The PDK used here is ASAP7 with modified .lib files: the timing, capacitance and power values were changed, while the .lef, .gds and wire RC files are unchanged. All results below are for the modified .lib, and differ from what the original PDK gives.

--- src/rtl/vga_pixel_fetch.sv ---
// vga_pixel_fetch: image-memory fetch and test-pattern generator with a 2-cycle, sync-aligned pixel pipeline
module vga_pixel_fetch #(
   parameter int          IMG_W       = 320,
   parameter int          IMG_H       = 240,
   parameter int          ADDR_W      = 17,
   parameter int          BAR_W       = 40,
   parameter logic [11:0] BG_COLOR    = 12'h000,
   parameter logic [11:0] SOLID_COLOR = 12'h00F
) (
   input  logic              i_clk,
   input  logic              i_rstn,
   input  logic [9:0]        i_x_counter,
   input  logic [9:0]        i_y_counter,
   input  logic              i_video,
   input  logic              i_hsync,
   input  logic              i_vsync,
   input  logic [1:0]        i_mode,
   output logic [ADDR_W-1:0] o_mem_addr,
   output logic              o_mem_rd,
   input  logic [11:0]       i_mem_data,
   output logic [3:0]        o_red,
   output logic [3:0]        o_green,
   output logic [3:0]        o_blue,
   output logic              o_video,
   output logic              o_hsync,
   output logic              o_vsync,
   output logic              o_frame_start
);
   localparam int               PXW     = $clog2(BAR_W + 1);
   localparam logic [10:0]      W_LIM   = 11'(IMG_W);
   localparam logic [10:0]      H_LIM   = 11'(IMG_H);
   localparam logic [ADDR_W-1:0] LAST   = ADDR_W'(IMG_W * IMG_H - 1);
   localparam logic [PXW-1:0]   PX_LAST = PXW'(BAR_W - 1);
   localparam logic [11:0]      BAR_LUT [8] = '{12'hFFF, 12'hFF0, 12'h0FF, 12'h0F0,
                                                12'hF0F, 12'hF00, 12'h00F, 12'h000};
   logic [ADDR_W-1:0] addr_cnt;
   logic [PXW-1:0]    bar_px, px_cur;
   logic [2:0]        bar_idx, idx_cur;
   logic [1:0]        mode_q, mode_now, mode1;
   logic [11:0]       pat, pat1;
   logic              x0, origin, in_image, bar_wrap;
   logic              v1, hs1, vs1, img1, fs1;
   assign o_mem_addr = addr_cnt;
   // Current-pixel decode; the frame origin already uses the newly latched mode
   always_comb begin
      x0       = i_x_counter == '0;
      origin   = x0 && i_y_counter == '0;
      in_image = i_video && {1'b0, i_x_counter} < W_LIM && {1'b0, i_y_counter} < H_LIM;
      mode_now = origin ? i_mode : mode_q;
      px_cur   = x0 ? '0 : bar_px;
      idx_cur  = x0 ? '0 : bar_idx;
      bar_wrap = px_cur == PX_LAST;
      pat      = mode_now == 2'b11 ? SOLID_COLOR :
                 mode_now == 2'b10 ? ((i_x_counter[4] ^ i_y_counter[4]) ? 12'hFFF : 12'h000) :
                 BAR_LUT[idx_cur];
      o_mem_rd = i_rstn && in_image && mode_now == 2'b00;
   end
   // Address, colour-bar and frame-mode counters
   always_ff @(posedge i_clk or negedge i_rstn) begin
      if (!i_rstn) begin
         addr_cnt <= '0;
         bar_px   <= '0;
         bar_idx  <= '0;
         mode_q   <= 2'b00;
      end else begin
         if (!i_vsync) addr_cnt <= '0;
         else if (in_image) addr_cnt <= addr_cnt == LAST ? '0 : addr_cnt + 1'b1;
         bar_px  <= bar_wrap ? '0 : px_cur + 1'b1;
         bar_idx <= (bar_wrap && idx_cur != 3'd7) ? idx_cur + 1'b1 : idx_cur;
         mode_q  <= mode_now;
      end
   end
   // Stage 1: delay timing, mode and pattern alongside the memory read
   always_ff @(posedge i_clk or negedge i_rstn) begin
      if (!i_rstn) begin
         v1    <= 1'b0;
         hs1   <= 1'b1;
         vs1   <= 1'b1;
         img1  <= 1'b0;
         fs1   <= 1'b0;
         mode1 <= 2'b00;
         pat1  <= '0;
      end else begin
         v1    <= i_video;
         hs1   <= i_hsync;
         vs1   <= i_vsync;
         img1  <= in_image;
         fs1   <= origin && i_video;
         mode1 <= mode_now;
         pat1  <= pat;
      end
   end
   // Stage 2: pick the final colour and present it with the aligned syncs
   always_ff @(posedge i_clk or negedge i_rstn) begin
      if (!i_rstn) begin
         {o_red, o_green, o_blue} <= '0;
         o_video       <= 1'b0;
         o_hsync       <= 1'b1;
         o_vsync       <= 1'b1;
         o_frame_start <= 1'b0;
      end else begin
         {o_red, o_green, o_blue} <= !v1 ? 12'h000 : !img1 ? BG_COLOR :
                                     mode1 == 2'b00 ? i_mem_data : pat1;
         o_video       <= v1;
         o_hsync       <= hs1;
         o_vsync       <= vs1;
         o_frame_start <= fs1;
      end
   end
endmodule
--- config.mk ---
export PLATFORM = asap7
export DESIGN_NAME = vga_pixel_fetch
export DESIGN_NICKNAME = d
export VERILOG_FILES = /design/src/rtl/vga_pixel_fetch.sv
export SDC_FILE = /design/constraint.sdc
export NUM_CORES = 1
export LEC_CHECK = 0
export BC_NLDM_LIB_FILES = /design/modified/asap7sc7p5t_AO_RVT_FF_nldm_211120.lib /design/modified/asap7sc7p5t_INVBUF_RVT_FF_nldm_220122.lib /design/modified/asap7sc7p5t_OA_RVT_FF_nldm_211120.lib /design/modified/asap7sc7p5t_SIMPLE_RVT_FF_nldm_211120.lib /design/modified/asap7sc7p5t_SEQ_RVT_FF_nldm_220123.lib
export BUFFER_PORTS_ARGS = -buffer_cell BUFx2_ASAP7_75t_R
export CAP_MARGIN = 0
export CORE_UTILIZATION = 43
export CORNER = BC
export DETAILED_ROUTE_END_ITERATION = 8
export PLACE_DENSITY_LB_ADDON = 0.2
export SLEW_MARGIN = 5
export SYNTH_ARGS = -nofsm -noshare
export SYNTH_HDL_FRONTEND = slang
export SYNTH_SLANG_ARGS = --single-unit
--- constraint.sdc ---
# times in ps, capacitances in fF
create_clock -name i_clk -period 190 [get_ports i_clk]
set_input_delay 19 -clock i_clk [delete_from_list [all_inputs] [get_ports i_clk]]
set_output_delay 19 -clock i_clk [all_outputs]
set_load 3 [all_outputs]
--- asap7_excerpts/config.mk ---
# From asap7/config.mk (excerpt)
# A value set with ?= is a default, which the design's own settings replace.
export DONT_USE_CELLS          = *x1p*_ASAP7* *xp*_ASAP7*
export DONT_USE_CELLS          += SDF* ICG*
export MIN_ROUTING_LAYER       ?= M2
export MIN_CLK_ROUTING_LAYER   ?= M4
export MAX_ROUTING_LAYER       ?= M7
--- asap7_excerpts/tech.lef ---
# From asap7/lef/asap7_tech_1x_201209.lef (excerpt)
LAYER M2
  TYPE ROUTING ;
  DIRECTION HORIZONTAL ;
  WIDTH 0.018 ;
  PITCH 0.045 0.036 ;
END M2
LAYER M3
  TYPE ROUTING ;
  DIRECTION VERTICAL ;
  PITCH 0.036 ;
  WIDTH 0.018 ;
END M3
LAYER M4
  TYPE ROUTING ;
  DIRECTION HORIZONTAL ;
  PITCH 0.048 ;
  WIDTH 0.024 ;
END M4
LAYER M5
  TYPE ROUTING ;
  DIRECTION VERTICAL ;
  PITCH 0.048 ;
  WIDTH 0.024 ;
END M5
LAYER M6
  TYPE ROUTING ;
  DIRECTION HORIZONTAL ;
  PITCH 0.064 ;
  WIDTH 0.032 ;
END M6
LAYER M7
  TYPE ROUTING ;
  DIRECTION VERTICAL ;
  PITCH 0.064 ;
  WIDTH 0.032 ;
  TYPE ROUTING ;
  DIRECTION VERTICAL ;
END M7
# From asap7/lef/asap7sc7p5t_28_R_1x_220121a.lef (excerpt)
SITE asap7sc7p5t
  CLASS CORE ;
  SIZE 0.054 BY 0.270 ;
END asap7sc7p5t
--- asap7_excerpts/setRC.tcl ---
# From asap7/setRC.tcl (excerpt)
# Resistance in kohm and capacitance in fF, per um of wire. Final timing uses extracted values instead.
set_layer_rc -layer M2 -resistance 4.62311E-02 -capacitance 1.84542E-01
set_layer_rc -layer M3 -resistance 3.63251E-02 -capacitance 1.53955E-01
set_layer_rc -layer M4 -resistance 2.03083E-02 -capacitance 1.89434E-01
set_layer_rc -layer M5 -resistance 1.93005E-02 -capacitance 1.71593E-01
set_layer_rc -layer M6 -resistance 1.18619E-02 -capacitance 1.76146E-01
set_layer_rc -layer M7 -resistance 1.25311E-02 -capacitance 1.47030E-01
set_wire_rc -signal -resistance 3.23151E-02 -capacitance 1.73323E-01
set_wire_rc -clock -resistance 5.13971E-02 -capacitance 1.44549E-01
--- asap7_excerpts/modified/cells.lib ---
/* modified .lib: these are not the original PDK's values */
/* An excerpt, not the whole library; the values are the modified ones that the flow read. It holds,
   for a selection of cell families, the type with the most total area after synthesis of run 1.
   Some cells of the worst setup path after layout of run 1 are included. Some of that path's arcs
   have their delay table, with only the index points near the path's slews and loads. Further
   tables are examples, with their first few index points only. All files have the units and
   conditions of the first. Everything else is left out. */
/* /design/modified/asap7sc7p5t_AO_RVT_FF_nldm_211120.lib (modified) */
library (asap7sc7p5t_AO_RVT_FF_nldm_211120) {
  delay_model : table_lookup;
  capacitive_load_unit (1,ff);
  leakage_power_unit : "1pW";
  time_unit : "1ps";
  voltage_unit : "1V";
  nom_voltage : 0.77;
  lu_table_template (delay_template_7x7_x1) {
    variable_1 : input_net_transition;
    variable_2 : total_output_net_capacitance;
  }
  cell (AO21x1_ASAP7_75t_R) {
    area : 0.08748;
    leakage_power () {
      value : 73.8136;
    }
    pin (Y) {
      direction : output;
      function : "(A1 * A2) + (B)";
      timing () {
        related_pin : "A1";
        timing_sense : positive_unate;
        timing_type : combinational;
        cell_rise (delay_template_7x7_x1) {
          index_1 ("5, 10, 20");
          index_2 ("0.72, 1.44");
          values ( \
            "10.7058, 12.6808", \
            "11.4681, 13.4463", \
            "12.7302, 14.7446" \
          );
        }
      }
    }
    pin (A1) {
      direction : input;
      capacitance : 0.731609;
    }
    pin (A2) {
      direction : input;
      capacitance : 0.748324;
    }
    pin (B) {
      direction : input;
      capacitance : 0.748666;
    }
  }
}
/* /design/modified/asap7sc7p5t_INVBUF_RVT_FF_nldm_220122.lib (modified) */
library (asap7sc7p5t_INVBUF_RVT_FF_nldm_211120) {
  lu_table_template (delay_template_7x7_x1) {
    variable_1 : input_net_transition;
    variable_2 : total_output_net_capacitance;
  }
  power_lut_template (power_template_7x7_x1) {
    variable_1 : input_transition_time;
    variable_2 : total_output_net_capacitance;
  }
  cell (BUFx2_ASAP7_75t_R) {
    area : 0.0729;
    leakage_power () {
      value : 37.4008;
    }
    pin (Y) {
      direction : output;
      function : "A";
      timing () {
        related_pin : "A";
        timing_sense : positive_unate;
        timing_type : combinational;
        cell_rise (delay_template_7x7_x1) {
          index_1 ("5, 10");
          index_2 ("1.44, 2.88, 5.76");
          values ( \
            "10.908, 12.8739, 16.3599", \
            "12.2188, 14.1796, 17.6677" \
          );
        }
      }
    }
    pin (A) {
      direction : input;
      capacitance : 0.507797;
    }
  }
  cell (INVx1_ASAP7_75t_R) {
    area : 0.04374;
    leakage_power () {
      value : 24.7883;
    }
    pin (Y) {
      direction : output;
      function : "!A";
      timing () {
        related_pin : "A";
        timing_sense : negative_unate;
        timing_type : combinational;
        cell_rise (delay_template_7x7_x1) {
          index_1 ("5, 10, 20");
          index_2 ("0.72, 1.44, 2.88");
          values ( \
            "4.89066, 6.75026, 10.3917", \
            "6.28242, 8.33379, 11.9588", \
            "8.25202, 10.9769, 15.2706" \
          );
        }
      }
      internal_power () {
        related_pin : "A";
        rise_power (power_template_7x7_x1) {
          index_1 ("5, 10, 20");
          index_2 ("0.72, 1.44, 2.88");
          values ( \
            "0.118647, 0.122195, 0.125107", \
            "0.114236, 0.116372, 0.118533", \
            "0.115777, 0.116611, 0.117308" \
          );
        }
      }
    }
    pin (A) {
      direction : input;
      capacitance : 0.779436;
    }
  }
}
/* /design/modified/asap7sc7p5t_OA_RVT_FF_nldm_211120.lib (modified) */
library (asap7sc7p5t_OA_RVT_FF_nldm_211120) {
  lu_table_template (delay_template_7x7_x1) {
    variable_1 : input_net_transition;
    variable_2 : total_output_net_capacitance;
  }
  cell (OA21x2_ASAP7_75t_R) {
    area : 0.10206;
    leakage_power () {
      value : 104.186;
    }
    pin (Y) {
      direction : output;
      function : "(A1 * B) + (A2 * B)";
      timing () {
        related_pin : "A1";
        timing_sense : positive_unate;
        timing_type : combinational;
        cell_rise (delay_template_7x7_x1) {
          index_1 ("5, 10");
          index_2 ("1.44, 2.88, 5.76");
          values ( \
            "9.46806, 11, 13.624", \
            "10.3528, 11.885, 14.507" \
          );
        }
      }
    }
    pin (A1) {
      direction : input;
      capacitance : 0.636908;
    }
    pin (A2) {
      direction : input;
      capacitance : 0.667945;
    }
    pin (B) {
      direction : input;
      capacitance : 0.655411;
    }
  }
}
/* /design/modified/asap7sc7p5t_SIMPLE_RVT_FF_nldm_211120.lib (modified) */
library (asap7sc7p5t_SIMPLE_RVT_FF_nldm_250407) {
  lu_table_template (delay_template_7x7) {
    variable_1 : input_net_transition;
    variable_2 : total_output_net_capacitance;
  }
  power_lut_template (power_template_7x7) {
    variable_1 : input_transition_time;
    variable_2 : total_output_net_capacitance;
  }
  cell (AND2x2_ASAP7_75t_R) {
    area : 0.08748;
    cell_leakage_power : 62.1449;
    leakage_power () {
      value : 62.1449;
    }
    pin (Y) {
      direction : output;
      function : "(A * B)";
    }
    pin (A) {
      direction : input;
      capacitance : 0.605114;
    }
    pin (B) {
      direction : input;
      capacitance : 0.617402;
    }
  }
  cell (AND2x4_ASAP7_75t_R) {
    area : 0.1458;
    pin (Y) {
      direction : output;
      function : "(A * B)";
      timing () {
        related_pin : "B";
        timing_sense : positive_unate;
        timing_type : combinational;
        cell_rise (delay_template_7x7) {
          index_1 ("5, 10, 20");
          index_2 ("2.88, 5.76");
          values ( \
            "11.9418, 14.0634", \
            "13.1804, 15.2986", \
            "15.3718, 17.5026" \
          );
        }
      }
    }
    pin (A) {
      direction : input;
      capacitance : 1.20727;
    }
    pin (B) {
      direction : input;
      capacitance : 1.16341;
    }
  }
  cell (NAND2x1_ASAP7_75t_R) {
    area : 0.08748;
    cell_leakage_power : 53.3066;
    leakage_power () {
      value : 53.3066;
    }
    pin (Y) {
      direction : output;
      function : "(!A) + (!B)";
      timing () {
        related_pin : "A";
        timing_sense : negative_unate;
        timing_type : combinational;
        cell_rise (delay_template_7x7) {
          index_1 ("5, 10, 20");
          index_2 ("0.72, 1.44, 2.88");
          values ( \
            "5.27336, 6.6349, 9.28152", \
            "6.38791, 7.75758, 10.4222", \
            "8.36012, 9.98981, 12.7595" \
          );
        }
      }
    }
    pin (A) {
      direction : input;
      capacitance : 1.18688;
    }
    pin (B) {
      direction : input;
      capacitance : 1.1886;
    }
  }
  cell (NOR2x1_ASAP7_75t_R) {
    area : 0.08748;
    cell_leakage_power : 21.1015;
    leakage_power () {
      value : 21.1015;
    }
    pin (Y) {
      direction : output;
      function : "(!A * !B)";
      timing () {
        related_pin : "A";
        timing_sense : negative_unate;
        timing_type : combinational;
        cell_rise (delay_template_7x7) {
          index_1 ("5, 10");
          index_2 ("0.72, 1.44");
          values ( \
            "4.05001, 5.1776", \
            "4.77748, 5.94106" \
          );
        }
      }
    }
    pin (A) {
      direction : input;
      capacitance : 1.12212;
    }
    pin (B) {
      direction : input;
      capacitance : 1.13732;
    }
  }
  cell (OR4x1_ASAP7_75t_R) {
    area : 0.10206;
    cell_leakage_power : 53.2663;
    leakage_power () {
      value : 53.2663;
    }
    pin (Y) {
      direction : output;
      function : "(A) + (B) + (C) + (D)";
      timing () {
        related_pin : "B";
        timing_sense : positive_unate;
        timing_type : combinational;
        cell_fall (delay_template_7x7) {
          index_1 ("10, 20, 40");
          index_2 ("1.44, 2.88, 5.76, 11.52");
          values ( \
            "26.1832, 30.6492, 38.1732, 51.5861", \
            "28.2098, 32.6778, 40.2094, 53.629", \
            "31.9732, 36.5089, 44.1424, 57.5866" \
          );
        }
      }
      timing () {
        related_pin : "D";
        timing_sense : positive_unate;
        timing_type : combinational;
        cell_fall (delay_template_7x7) {
          index_1 ("20, 40, 80");
          index_2 ("1.44, 2.88");
          values ( \
            "29.129, 33.5957", \
            "31.4449, 35.976", \
            "34.7551, 39.3993" \
          );
        }
      }
      internal_power () {
        related_pin : "D";
        rise_power (power_template_7x7) {
          index_1 ("5, 10");
          index_2 ("0.72, 1.44, 2.88");
          values ( \
            "0.340394, 0.351477, 0.361597", \
            "0.337445, 0.348712, 0.358027" \
          );
        }
      }
    }
    pin (A) {
      direction : input;
      capacitance : 0.709484;
    }
    pin (B) {
      direction : input;
      capacitance : 0.662737;
    }
    pin (C) {
      direction : input;
      capacitance : 0.661321;
    }
    pin (D) {
      direction : input;
      capacitance : 0.680878;
    }
  }
  cell (OR4x2_ASAP7_75t_R) {
    area : 0.11664;
    pin (Y) {
      direction : output;
      function : "(A) + (B) + (C) + (D)";
      timing () {
        related_pin : "A";
        timing_sense : positive_unate;
        timing_type : combinational;
        cell_fall (delay_template_7x7) {
          index_1 ("10, 20, 40");
          index_2 ("2.88, 5.76");
          values ( \
            "30.6127, 35.5943", \
            "33.0813, 38.0668", \
            "38.4328, 43.3817" \
          );
        }
      }
    }
    pin (A) {
      direction : input;
      capacitance : 0.709509;
    }
    pin (B) {
      direction : input;
      capacitance : 0.663088;
    }
    pin (C) {
      direction : input;
      capacitance : 0.660618;
    }
    pin (D) {
      direction : input;
      capacitance : 0.680092;
    }
  }
  cell (TIEHIx1_ASAP7_75t_R) {
    area : 0.04374;
    cell_leakage_power : 0.484314;
    leakage_power () {
      value : 0.484314;
    }
    pin (H) {
      direction : output;
      function : "1";
    }
  }
  cell (XNOR2x1_ASAP7_75t_R) {
    area : 0.17496;
    pin (Y) {
      direction : output;
      function : "(A * B) + (!A * !B)";
      timing () {
        related_pin : "B";
        timing_sense : non_unate;
        timing_type : combinational;
        cell_rise (delay_template_7x7) {
          index_1 ("5, 10, 20");
          index_2 ("0.72, 1.44, 2.88");
          values ( \
            "5.61716, 7.07244, 9.8934", \
            "6.52312, 7.9695, 10.7947", \
            "7.86202, 9.55043, 12.5865" \
          );
        }
      }
    }
    pin (A) {
      direction : input;
      capacitance : 1.58035;
    }
    pin (B) {
      direction : input;
      capacitance : 1.59729;
    }
  }
  cell (XNOR2x2_ASAP7_75t_R) {
    area : 0.16038;
    cell_leakage_power : 94.1626;
    leakage_power () {
      value : 94.1626;
    }
    pin (Y) {
      direction : output;
      function : "(A * B) + (!A * !B)";
    }
    pin (A) {
      direction : input;
      capacitance : 1.01731;
    }
    pin (B) {
      direction : input;
      capacitance : 0.95348;
    }
  }
}
/* /design/modified/asap7sc7p5t_SEQ_RVT_FF_nldm_220123.lib (modified) */
library (asap7sc7p5t_SEQ_RVT_FF_nldm_220123) {
  lu_table_template (delay_template_7x7) {
    variable_1 : input_net_transition;
    variable_2 : total_output_net_capacitance;
  }
  power_lut_template (passive_power_template_7x1) {
    variable_1 : input_transition_time;
  }
  cell (DFFASRHQNx1_ASAP7_75t_R) {
    area : 0.37908;
    leakage_power () {
      value : 91.5221;
    }
    pin (QN) {
      direction : output;
      function : "IQN";
      timing () {
        related_pin : "CLK";
        timing_sense : non_unate;
        timing_type : rising_edge;
        cell_fall (delay_template_7x7) {
          index_1 ("20, 40");
          index_2 ("1.44, 2.88");
          values ( \
            "42.5352, 48.5441", \
            "46.4747, 52.4749" \
          );
        }
      }
    }
    pin (CLK) {
      direction : input;
      capacitance : 0.422648;
      internal_power () {
        when : "(!D * !RESETN * !SETN * !QN)";
        rise_power (passive_power_template_7x1) {
          index_1 ("5, 10");
          values ( \
            "0.324465, 0.31977" \
          );
        }
      }
    }
    pin (D) {
      direction : input;
      capacitance : 0.52368;
    }
    pin (RESETN) {
      direction : input;
      capacitance : 0.674444;
    }
    pin (SETN) {
      direction : input;
      capacitance : 0.978146;
    }
    ff (IQN,IQNN) {
      clear : "!SETN";
      clocked_on : "CLK";
      next_state : "!D";
      preset : "!RESETN";
    }
  }
}
Results with the modified .lib:
---- After elaboration in Yosys (flattened, before gate mapping) ----
Memories as Yosys holds them, arrays and structs flattened.
Index checks and enable logic that the tools add are counted.
cells by class
  add/sub/neg operators ................... 3
  $lt $le $gt $ge ......................... 3
  eq/ne operators ......................... 6
  multiplexer cells ....................... 16
  bitwise gates (word level) .............. 2
  reductions and logical operators ........ 11
operators by type and width
  cell                   number
  $mux 12                8
  $mux 17                3
  $logic_not 10->1       2
  $add 17x1->17 const B  1
  $eq 17x17->1 const B   1
  $mux 6                 2
  $lt 10x8->1 const B    1
  $lt 10x9->1 const B    1
  $logic_and 1x1->1      7
  $add 6x1->6 const B    1
  $eq 6x6->1 const B     1
  $mux 3                 2
  $eq 2x2->1 const B     2
  $ge 4x4->1 const B     1
  $logic_not 2->1        2
  $not 3->4              1
  $add 3x1->3 const B    1
  $ne 3x3->1 const B     1
  $mux 2                 1
  $ne 2x1->1 const B     1
  $xor 1x1->1            1
storage, ports and cells
  bits in registers ....................... 61
  memory bits (read-only) ................. 96
  input port bits ......................... 39
  output and inout bits ................... 34
  word-level logic and storage cells ...... 59
  memories kept ........................... 1
memory list
  memory           depth  width  rd ports  clocked after memory_dff  wr ports  line  text
  (no name shown)  8      12     1         0                         0         55    BAR_LUT[idx_cur];

---- Depth between registers and ports, before layout ----
Gate-level depths: netlist of run 1.
  word-level depth ........................ 8
  gate-level depth with buffers ........... 6

---- Worst setup path after synthesis of run 1 ----
No wires, ideal clock.
  path kind ............................... register to register
  start point ............................. reg addr_cnt[3], in the netlist o_mem_addr[3]
  end point ............................... reg addr_cnt[14], in the netlist o_mem_addr[14]
  library setup time ...................... 13.7 ps
  arrival ................................. 164.9 ps
  data required time ...................... 176.3 ps
  setup slack ............................. 11.4 ps
  stages on the path, launching flop included .. 6
  path buffers ............................ 0
  period minus slack after synthesis ...... 178.6 ps
  path through ............................ DFFASRHQNx1 -> OR4x2 -> OR4x1 -> OR4x1 -> XNOR2x1 -> AND2x4
between the ends
  cells in the longest elaborated chain, start to end .. 4
  elaborated cells between the ends (all ways) .. 5
ends and longest elaborated chain
  what                                                  line  text
  start: declaration                                    36    logic [ADDR_W-1:0] addr_cnt;
  start signal: assignment                              67    else if (in_image) addr_cnt <= addr_cnt == LAST ? '0 : addr_cnt + 1'b1;
  $add 17x1->17 / $eq 17x17->1 (equally long branches)  67
  $mux 17 (*) (2 in a row)                              67
  $mux 17 (*)                                           66    if (!i_vsync) addr_cnt <= '0;
Every way passes the cells marked *; elsewhere a longest branch is shown, timed or not. The select of a mux whose other input is x is not followed.
A chain may end at the register's enable or synchronous reset.

---- Worst setup path after layout of run 1 ----
  start point ............................. reg addr_cnt[0], in the netlist o_mem_addr[0]
  end point ............................... reg addr_cnt[14], in the netlist o_mem_addr[14]
The elaborated chain is that of the path after synthesis.

---- Cells and area after synthesis of run 1, for the excerpt's cell types ----
cells by type
  cell type         number  area of all instances (sq um)
  DFFASRHQNx1       52      19.712
  INVx1             51      2.231
  OR4x1             17      1.735
  OA21x2            16      1.633
  XNOR2x2           9       1.443
  AND2x2            15      1.312
  NAND2x1           8       0.700
  AO21x1            6       0.525
  XNOR2x1           2       0.350
  BUFx2             4       0.292
  NOR2x1            3       0.262
  AND2x4            1       0.146
  OR4x2             1       0.117
  TIEHIx1           1       0.044
  other types (18)  51      5.570
  total             237     36.071

---- Worst setup path after layout of run 1, arc by arc ----
Loads are pin plus wire capacitance. Wire resistance can move a delay away from a plain table lookup.
start of the path
  path kind ............................... register to register
  launch clock arrival .................... 33.7 ps
arc by arc
  cell type    timing arc  edges       wire delay to the input (ps)  input slew (ps)  load capacitance (fF)  arc delay (ps)
  DFFASRHQNx1  CLK->QN     rise->fall  0.0                           25.9             2.64                   48.5
  OR4x2        A->Y        fall->fall  0.3                           24.8             4.91                   37.6
  OR4x1        B->Y        fall->fall  0.7                           21.3             4.02                   35.8
  OR4x1        D->Y        fall->fall  0.3                           26.3             1.65                   30.5
  XNOR2x1      B->Y        fall->rise  0.1                           14.8             1.28                   8.4
  AND2x4       B->Y        rise->rise  0.1                           12.8             0.73                   12.2
end of the path
  arrival ................................. 208.1 ps
  data required time ...................... 211.7 ps
  setup slack ............................. 3.7 ps

Results with the modified .lib:
==> results.cfg, run 1 <==
[status]
status = complete, no violations

[finish]
area_growth_syn_to_layout_pct = 35.5
final_common_cell = BUFx2
fin_nets = 441
diodes = 0
final_cell_count_no_fill = 469
drive_gt1_share_pct = 44.7
final_core_util_pct = 60.1
final_cell_mix = 107 x BUFx2, 52 x DFFASRHQNx1, 52 x TIEHIx1
fill_cells = 456

[global_route]
grt_pass1_wl_mm = 1.13
track_usage_pct = 6.93
grt_max_degree = 53
globalRoute.totalOverflow = 0
grt_pass1_vias = 2684

[logic_synthesis]
synthCells = 237
synth-compound-area-share_pct = 11.5
yosys-top-cells-area = DFFASRHQNx1 55%, INVx1 6.2%, OR4x1 4.8%, OA21x2 4.5%, XNOR2x2 4.0%
synthXorXnorAreaFrac_pct = 5.86
netlist_area_um2 = 36.1
ys_ff_latch = 52
yosysTopAreaCell = DFFASRHQNx1
yosys.area_share.adder_pct = 0
synth_comb_area_leader = simple AND/OR/NAND/NOR gates
avgSynthCellArea_um2 = 0.152
synth_top_area_share_pct = 54.6
synth-simple-area-share_pct = 20.0
ys_types = 32
yosysWarningCount = 1
seq_area_frac_synth_pct = 54.6

[cts]
clock-sinks = 52
root_buffer = BUFx2
clock_path_buffers = 2
cts_made_buffers = 5
insertion_delay_ps = 34
clk_pin_slew_worst_paths_ps = 27
cts_tree = done
h-tree-depth = 2

[setup_path]
reg2reg_from = o_mem_addr[0]
start_kind = flop
crit_slowest_cell = DFFASRHQNx1
path_buf_inv = 0
worstPathCellList = OR4x2, OR4x1, OR4x1, XNOR2x1, AND2x4
crit_arrival_ps = 208
crit_cells = 5
path_delay_family = simple AND/OR/NAND/NOR gates
cp-end-kind = flop
r2r-end = o_mem_addr[14]
slowest_delay_ps = 49
cp_max_fo = 6
critPathKind = reg -> reg
crit_top_cell = OR4x1
ff2ff_path_depth = 5
cp.required_ps = 212
r2r_setup_slack_ps = 4

[power_and_ir_drop]
p_int_mw = 0.473
netSwitchingFraction_pct = 32.5
pwr-share-comb_pct = 24.8
power.share.clock_pct = 27.2
ir_worst_vdd_mv = 4.30
switching_power_mw = 0.227
p_per_area_nw_per_um2 = 14300
leakage_nw = 14.7
power_frac_seq_pct = 48.0

[floorplanning]
row_count = 33
ios = 73
die_area_um2 = 125
design.core.area_um2 = 81.3
die_height_um = 11.2
die_w_um = 11.2
start_util_pct = 44.4

[sta]
max_freq_mhz = 5370
hold_violations = 0
setup_viol = 0
rsz0062_at_grt = no
timing.slew.headroom_pct = 67.3
hold_ws_ps = 2.12
clock_skew_ps = 3.75
tightest_slew_ps = 105
setup_tns_ps = 0
post-route-period-util_pct = 98.1
slew_violations = 0
fin_crit_ps = 186

[routing]
drtIter0Drc = 64
viasPerCell = 5.70
drt-total-wl_um = 658
vias = 2673
wl_m3_um = 312
wl_m4_um = 82
drc = 0
ant_nets = 0
wl_m2_um = 235
drt_pass1_iterations = 2
routedWlPerCell_um = 1.40

[worst_hold_path]
holdCritStartpoint = i_mem_data[10]
worst_hold_path.endpoint = o_red[2]
hold_depth = 3
hp-class = in -> reg

[run]
max_cap_viol_count = 0

[placed_design]
dp.cells = 430
gp_congestion = 0.535
hpwlAfterDp_um = 498
portBuffers = 72
power by group through the flow:
stage,clock (mW),combinational (mW),sequential [mW]
after floorplan,0,0.120,0.341
after global placement,0,0.158,0.344
after detailed placement,0,0.161,0.344
after CTS,0.192,0.173,0.336
after global routing,0.201,0.185,0.338
final,0.190,0.174,0.336
stage by stage:
step | worst slack (ps) | power [mW] | cell area (um2)
after floorplan | 11.4 | 0.461 | 38.3
after global placement | 11.0 | 0.502 | 45.9
after detailed placement | 8.72 | 0.505 | 45.9
after CTS | 4.12 | 0.701 | 48.7
after global routing | 0.354 | 0.724 | 48.9
final | 3.66 | 0.700 | 48.9
metal layers:
metal | up-vias | GRT usage (%) | part of all wire (%)
M1 | 1039 | - | -
M2 | 1447 | 13.8 | 36
M3 | 156 | 14.0 | 47
M4 | 31 | 3.66 | 12
M5 | 0 | 2.61 | 4.1
M6 | 0 | 0 | 0
M7 | - | 0 | 0
kinds of logic (layout without fill, tap and decap cells):
logic type / after synthesis / after routing
other: 1 / 52
flip-flops: 52 / 52
buffers and inverters: 58 / 173
AO/OA/AOI/OAI: 37 / 37
XOR/XNOR: 13 / 13
AND/OR/NAND/NOR: 76 / 76
worst max-delay path by stage:
stage | slack [ps] | end | from
detailed placement | 9 | o_mem_addr[14] | o_mem_addr[1]
CTS | 4 | o_mem_addr[14] | o_mem_addr[1]
floorplan | 11 | o_mem_addr[14] | o_mem_addr[3]
finish | 4 | o_mem_addr[14] | o_mem_addr[0]
global route | 0.4 | o_mem_addr[14] | o_mem_addr[1]
global placement | 11 | o_mem_addr[14] | o_mem_addr[1]
flip-flops by register name, indices dropped and copies added (netlist names):
register       cells
bar_idx            3
bar_px             6
fs1                1
hs1                1
img1               1
mode1              2
o_blue             4
o_frame_start      1
o_green            4
o_hsync            1
o_mem_addr        17
o_red              4
o_video            1
o_vsync            1
pat1               3
v1                 1
vs1                1
worst min-delay path, cell delays in order:
cell and delay, ps:
BUFx2 9, BUFx2 10, OA211x2 12
final cells by class:
cell class | count | area (um2) | area share [%]
inverters | 52 | 2.29 | 4.68
well taps | 66 | 1.92 | 3.94
clock inverters | 2 | 0.131 | 0.268
repair buffers | 113 | 8.46 | 17.3
multi-input cells | 126 | 13.5 | 27.6
flip-flops and latches | 52 | 19.7 | 40.3
tie cells | 52 | 2.27 | 4.65
clock buffers | 6 | 0.598 | 1.22
synthesized netlist by cell type:
library cell and instances:
XNOR2x1 2, NOR2x1 3, BUFx6f 1, XOR2x2 2, AOI211x1 3, AND4x1 3, OA211x2 2, NAND2x1 8
XNOR2x2 9, AND2x4 1, TIEHIx1 1, AO22x1 1, OR5x1 3, BUFx2 4, AND3x2 1, OR2x4 2
AO21x1 6, INVx1 51, OR3x1 7, OAI21x1 5, BUFx3 1, DFFASRHQNx1 52, OR3x4 1, OR2x2 6
AND3x1 8, OR4x1 17, OA21x2 16, INVx2 1, AOI21x1 2, OR4x2 1, AND2x2 15, OA22x2 2
repair_timing:
action / 4_1_cts / 5_1_grt
hold endpoints to repair: 16 / 3
gates resized for setup: 0 / 0
hold buffers: 29 / 1
endpoints found under the setup margin: 0 / 1
setup buffers: 0 / 1
(Power assumes the default switching activity.)
==> inputs of run 2 (changes only) <==
--- a/config.mk
+++ b/config.mk
@@ -11,8 +11,9 @@
 export CORE_UTILIZATION = 43
 export CORNER = BC
 export DETAILED_ROUTE_END_ITERATION = 8
+export GPL_ROUTABILITY_DRIVEN = 0
 export PLACE_DENSITY_LB_ADDON = 0.2
-export SLEW_MARGIN = 5
+export SETUP_SLACK_MARGIN = 40.0
 export SYNTH_ARGS = -nofsm -noshare
 export SYNTH_HDL_FRONTEND = slang
 export SYNTH_SLANG_ARGS = --single-unit
Results with the modified .lib:
==> run 2 against run 1 <==
  * Total power increased by 11%
  * Clock skew increased by 0.63 ps
  * Worst hold slack got worse by 1.4 ps
  * Combinational power increased by 20%
  * Cell count increased by 4.3%
  * Sequential power decreased by 2%
  * Sequential share of layout area decreased by 2.1 points
  * Utilization increased by 3.3 points
  * Wire length increased by 5.3%
  * Sequential cell count unchanged
  * Cell area increased by 5.5%
  * Critical path depth increased by 1
==> results.cfg, run 2 (synthesized netlist as in run 1, its figures left out) <==
[routing]
wl_m2_um = 247
ant_nets = 0
wl_m4_um = 82
drc = 0
drt_pass1_iterations = 3
drtIter0Drc = 97
drt-total-wl_um = 693
viasPerCell = 5.50
routedWlPerCell_um = 1.42
wl_m3_um = 338
vias = 2691

[cts]
clock_path_buffers = 2
cts_made_buffers = 5
cts_tree = done
insertion_delay_ps = 35
h-tree-depth = 2
root_buffer = BUFx2
clock-sinks = 52
clk_pin_slew_worst_paths_ps = 27

[finish]
final_cell_mix = 100 x BUFx2, 52 x DFFASRHQNx1, 52 x TIEHIx1
final_cell_count_no_fill = 489
largest_reg_flops = 17
diodes = 0
drive_gt1_share_pct = 47.8
area_growth_syn_to_layout_pct = 43.0
fin_nets = 461
final_common_cell = BUFx2
final_cell_area_um2 = 51.6

[global_route]
globalRoute.totalOverflow = 0
track_usage_pct = 7.18
grt_pass1_vias = 2652
grt_max_degree = 53
grt_pass1_wl_mm = 1.17

[setup_path]
worstPathCellList = OR4x2, BUFx3, OR2x4, OR4x1, XNOR2x2, AND2x2
r2r-end = o_mem_addr[9]
crit_slowest_cell = DFFASRHQNx1
cp-end-kind = flop
ff2ff_path_depth = 6
crit_arrival_ps = 201
start_kind = flop
critPathKind = reg -> reg
cp.required_ps = 214
slowest_delay_ps = 44
reg2reg_from = o_mem_addr[3]
r2r_setup_slack_ps = 13
cp_max_fo = 3

[sta]
clock_skew_ps = 4.37
hold_ws_ps = 0.711
rsz0062_at_grt = yes
setup_viol = 0
max_freq_mhz = 5640
tightest_slew_ps = 114
post-route-period-util_pct = 93.3
hold_violations = 0
timing.slew.headroom_pct = 64.3
setup_tns_ps = 0
slew_violations = 0
fin_crit_ps = 177

[run]
max_cap_viol_count = 0

[placed_design]
place_area_um2 = 46.0
portBuffers = 72
dp.cells = 430
hpwlAfterDp_um = 503

[power_and_ir_drop]
pwr-share-comb_pct = 26.9
p_int_mw = 0.549
switching_power_mw = 0.229
power_frac_seq_pct = 42.2
leakage_nw = 16.5
ir_worst_vdd_mv = 5.12
p_per_area_nw_per_um2 = 15100
power.total_mw = 0.778
netSwitchingFraction_pct = 29.4
power.share.clock_pct = 30.9

[floorplanning]
design.core.area_um2 = 81.3
die_height_um = 11.2
ios = 73
row_count = 33
start_util_pct = 44.4
die_area_um2 = 125
die_w_um = 11.2

[status]
status = complete, no violations

[worst_hold_path]
hp-class = in -> async
-- run 2: worst max-delay path by stage --
stage                             start        endpoint  slack (ps)  depth (start not counted)
after global routing      o_mem_addr[3]  o_mem_addr[14]           8                          5
after detailed placement  o_mem_addr[1]  o_mem_addr[14]          10                          5
after CTS                 o_mem_addr[2]  o_mem_addr[14]          14                          5
after floorplan           o_mem_addr[2]  o_mem_addr[14]          13                          5
final                     o_mem_addr[3]   o_mem_addr[9]          13                          6
after global placement    o_mem_addr[1]  o_mem_addr[14]          11                          5
-- run 2: timing repair --
item,in CTS,in global routing
pin swaps,15,15
endpoints found under the hold margin,16,5
setup buffers,19,2
endpoints found under the setup margin,15,16
resized for setup,11,10
hold buffers,29,1
-- run 2: power groups by stage --
stage | clock, mW | combinational, mW | sequential [mW]
detailed placement | 0 | 0.157 | 0.344
CTS | 0.244 | 0.195 | 0.331
finish | 0.241 | 0.209 | 0.329
floorplan | 0 | 0.121 | 0.341
global placement | 0 | 0.155 | 0.343
global route | 0.253 | 0.220 | 0.332
-- run 2: area by class of cell --
| cell class | instances | area, um2 |
|---|---|---|
| clock buffer | 7 | 0.977 |
| inverter | 52 | 2.29 |
| timing repair buffer | 133 | 10.7 |
| clock inverter | 1 | 0.0583 |
| tap | 66 | 1.92 |
| sequential | 52 | 19.7 |
| multi-input combinational | 126 | 13.7 |
| fill | 468 | 29.7 |
| tie | 52 | 2.27 |
-- run 2: per-layer routing --
layer	GRT usage [%]	share of wire (%)
M7	0	0
M6	0	0
M5	2.27	3.8
M4	3.56	12
M3	14.8	49
M2	14.4	36
-- run 2: through the flow --
stage	setup slack (ps)	util, %
global placement	10.5	56.6
CTS	14.0	62.8
global route	7.97	63.4
detailed placement	9.51	56.6
floorplan	12.6	-
finish	12.7	63.4
-- run 2: critical path: cells and delay by family, from the launching register on --
family        cells  cell delay (ps)
xor+xnor          1               16
buf+inv           1               14
flops             1               44
simple gates      4               93
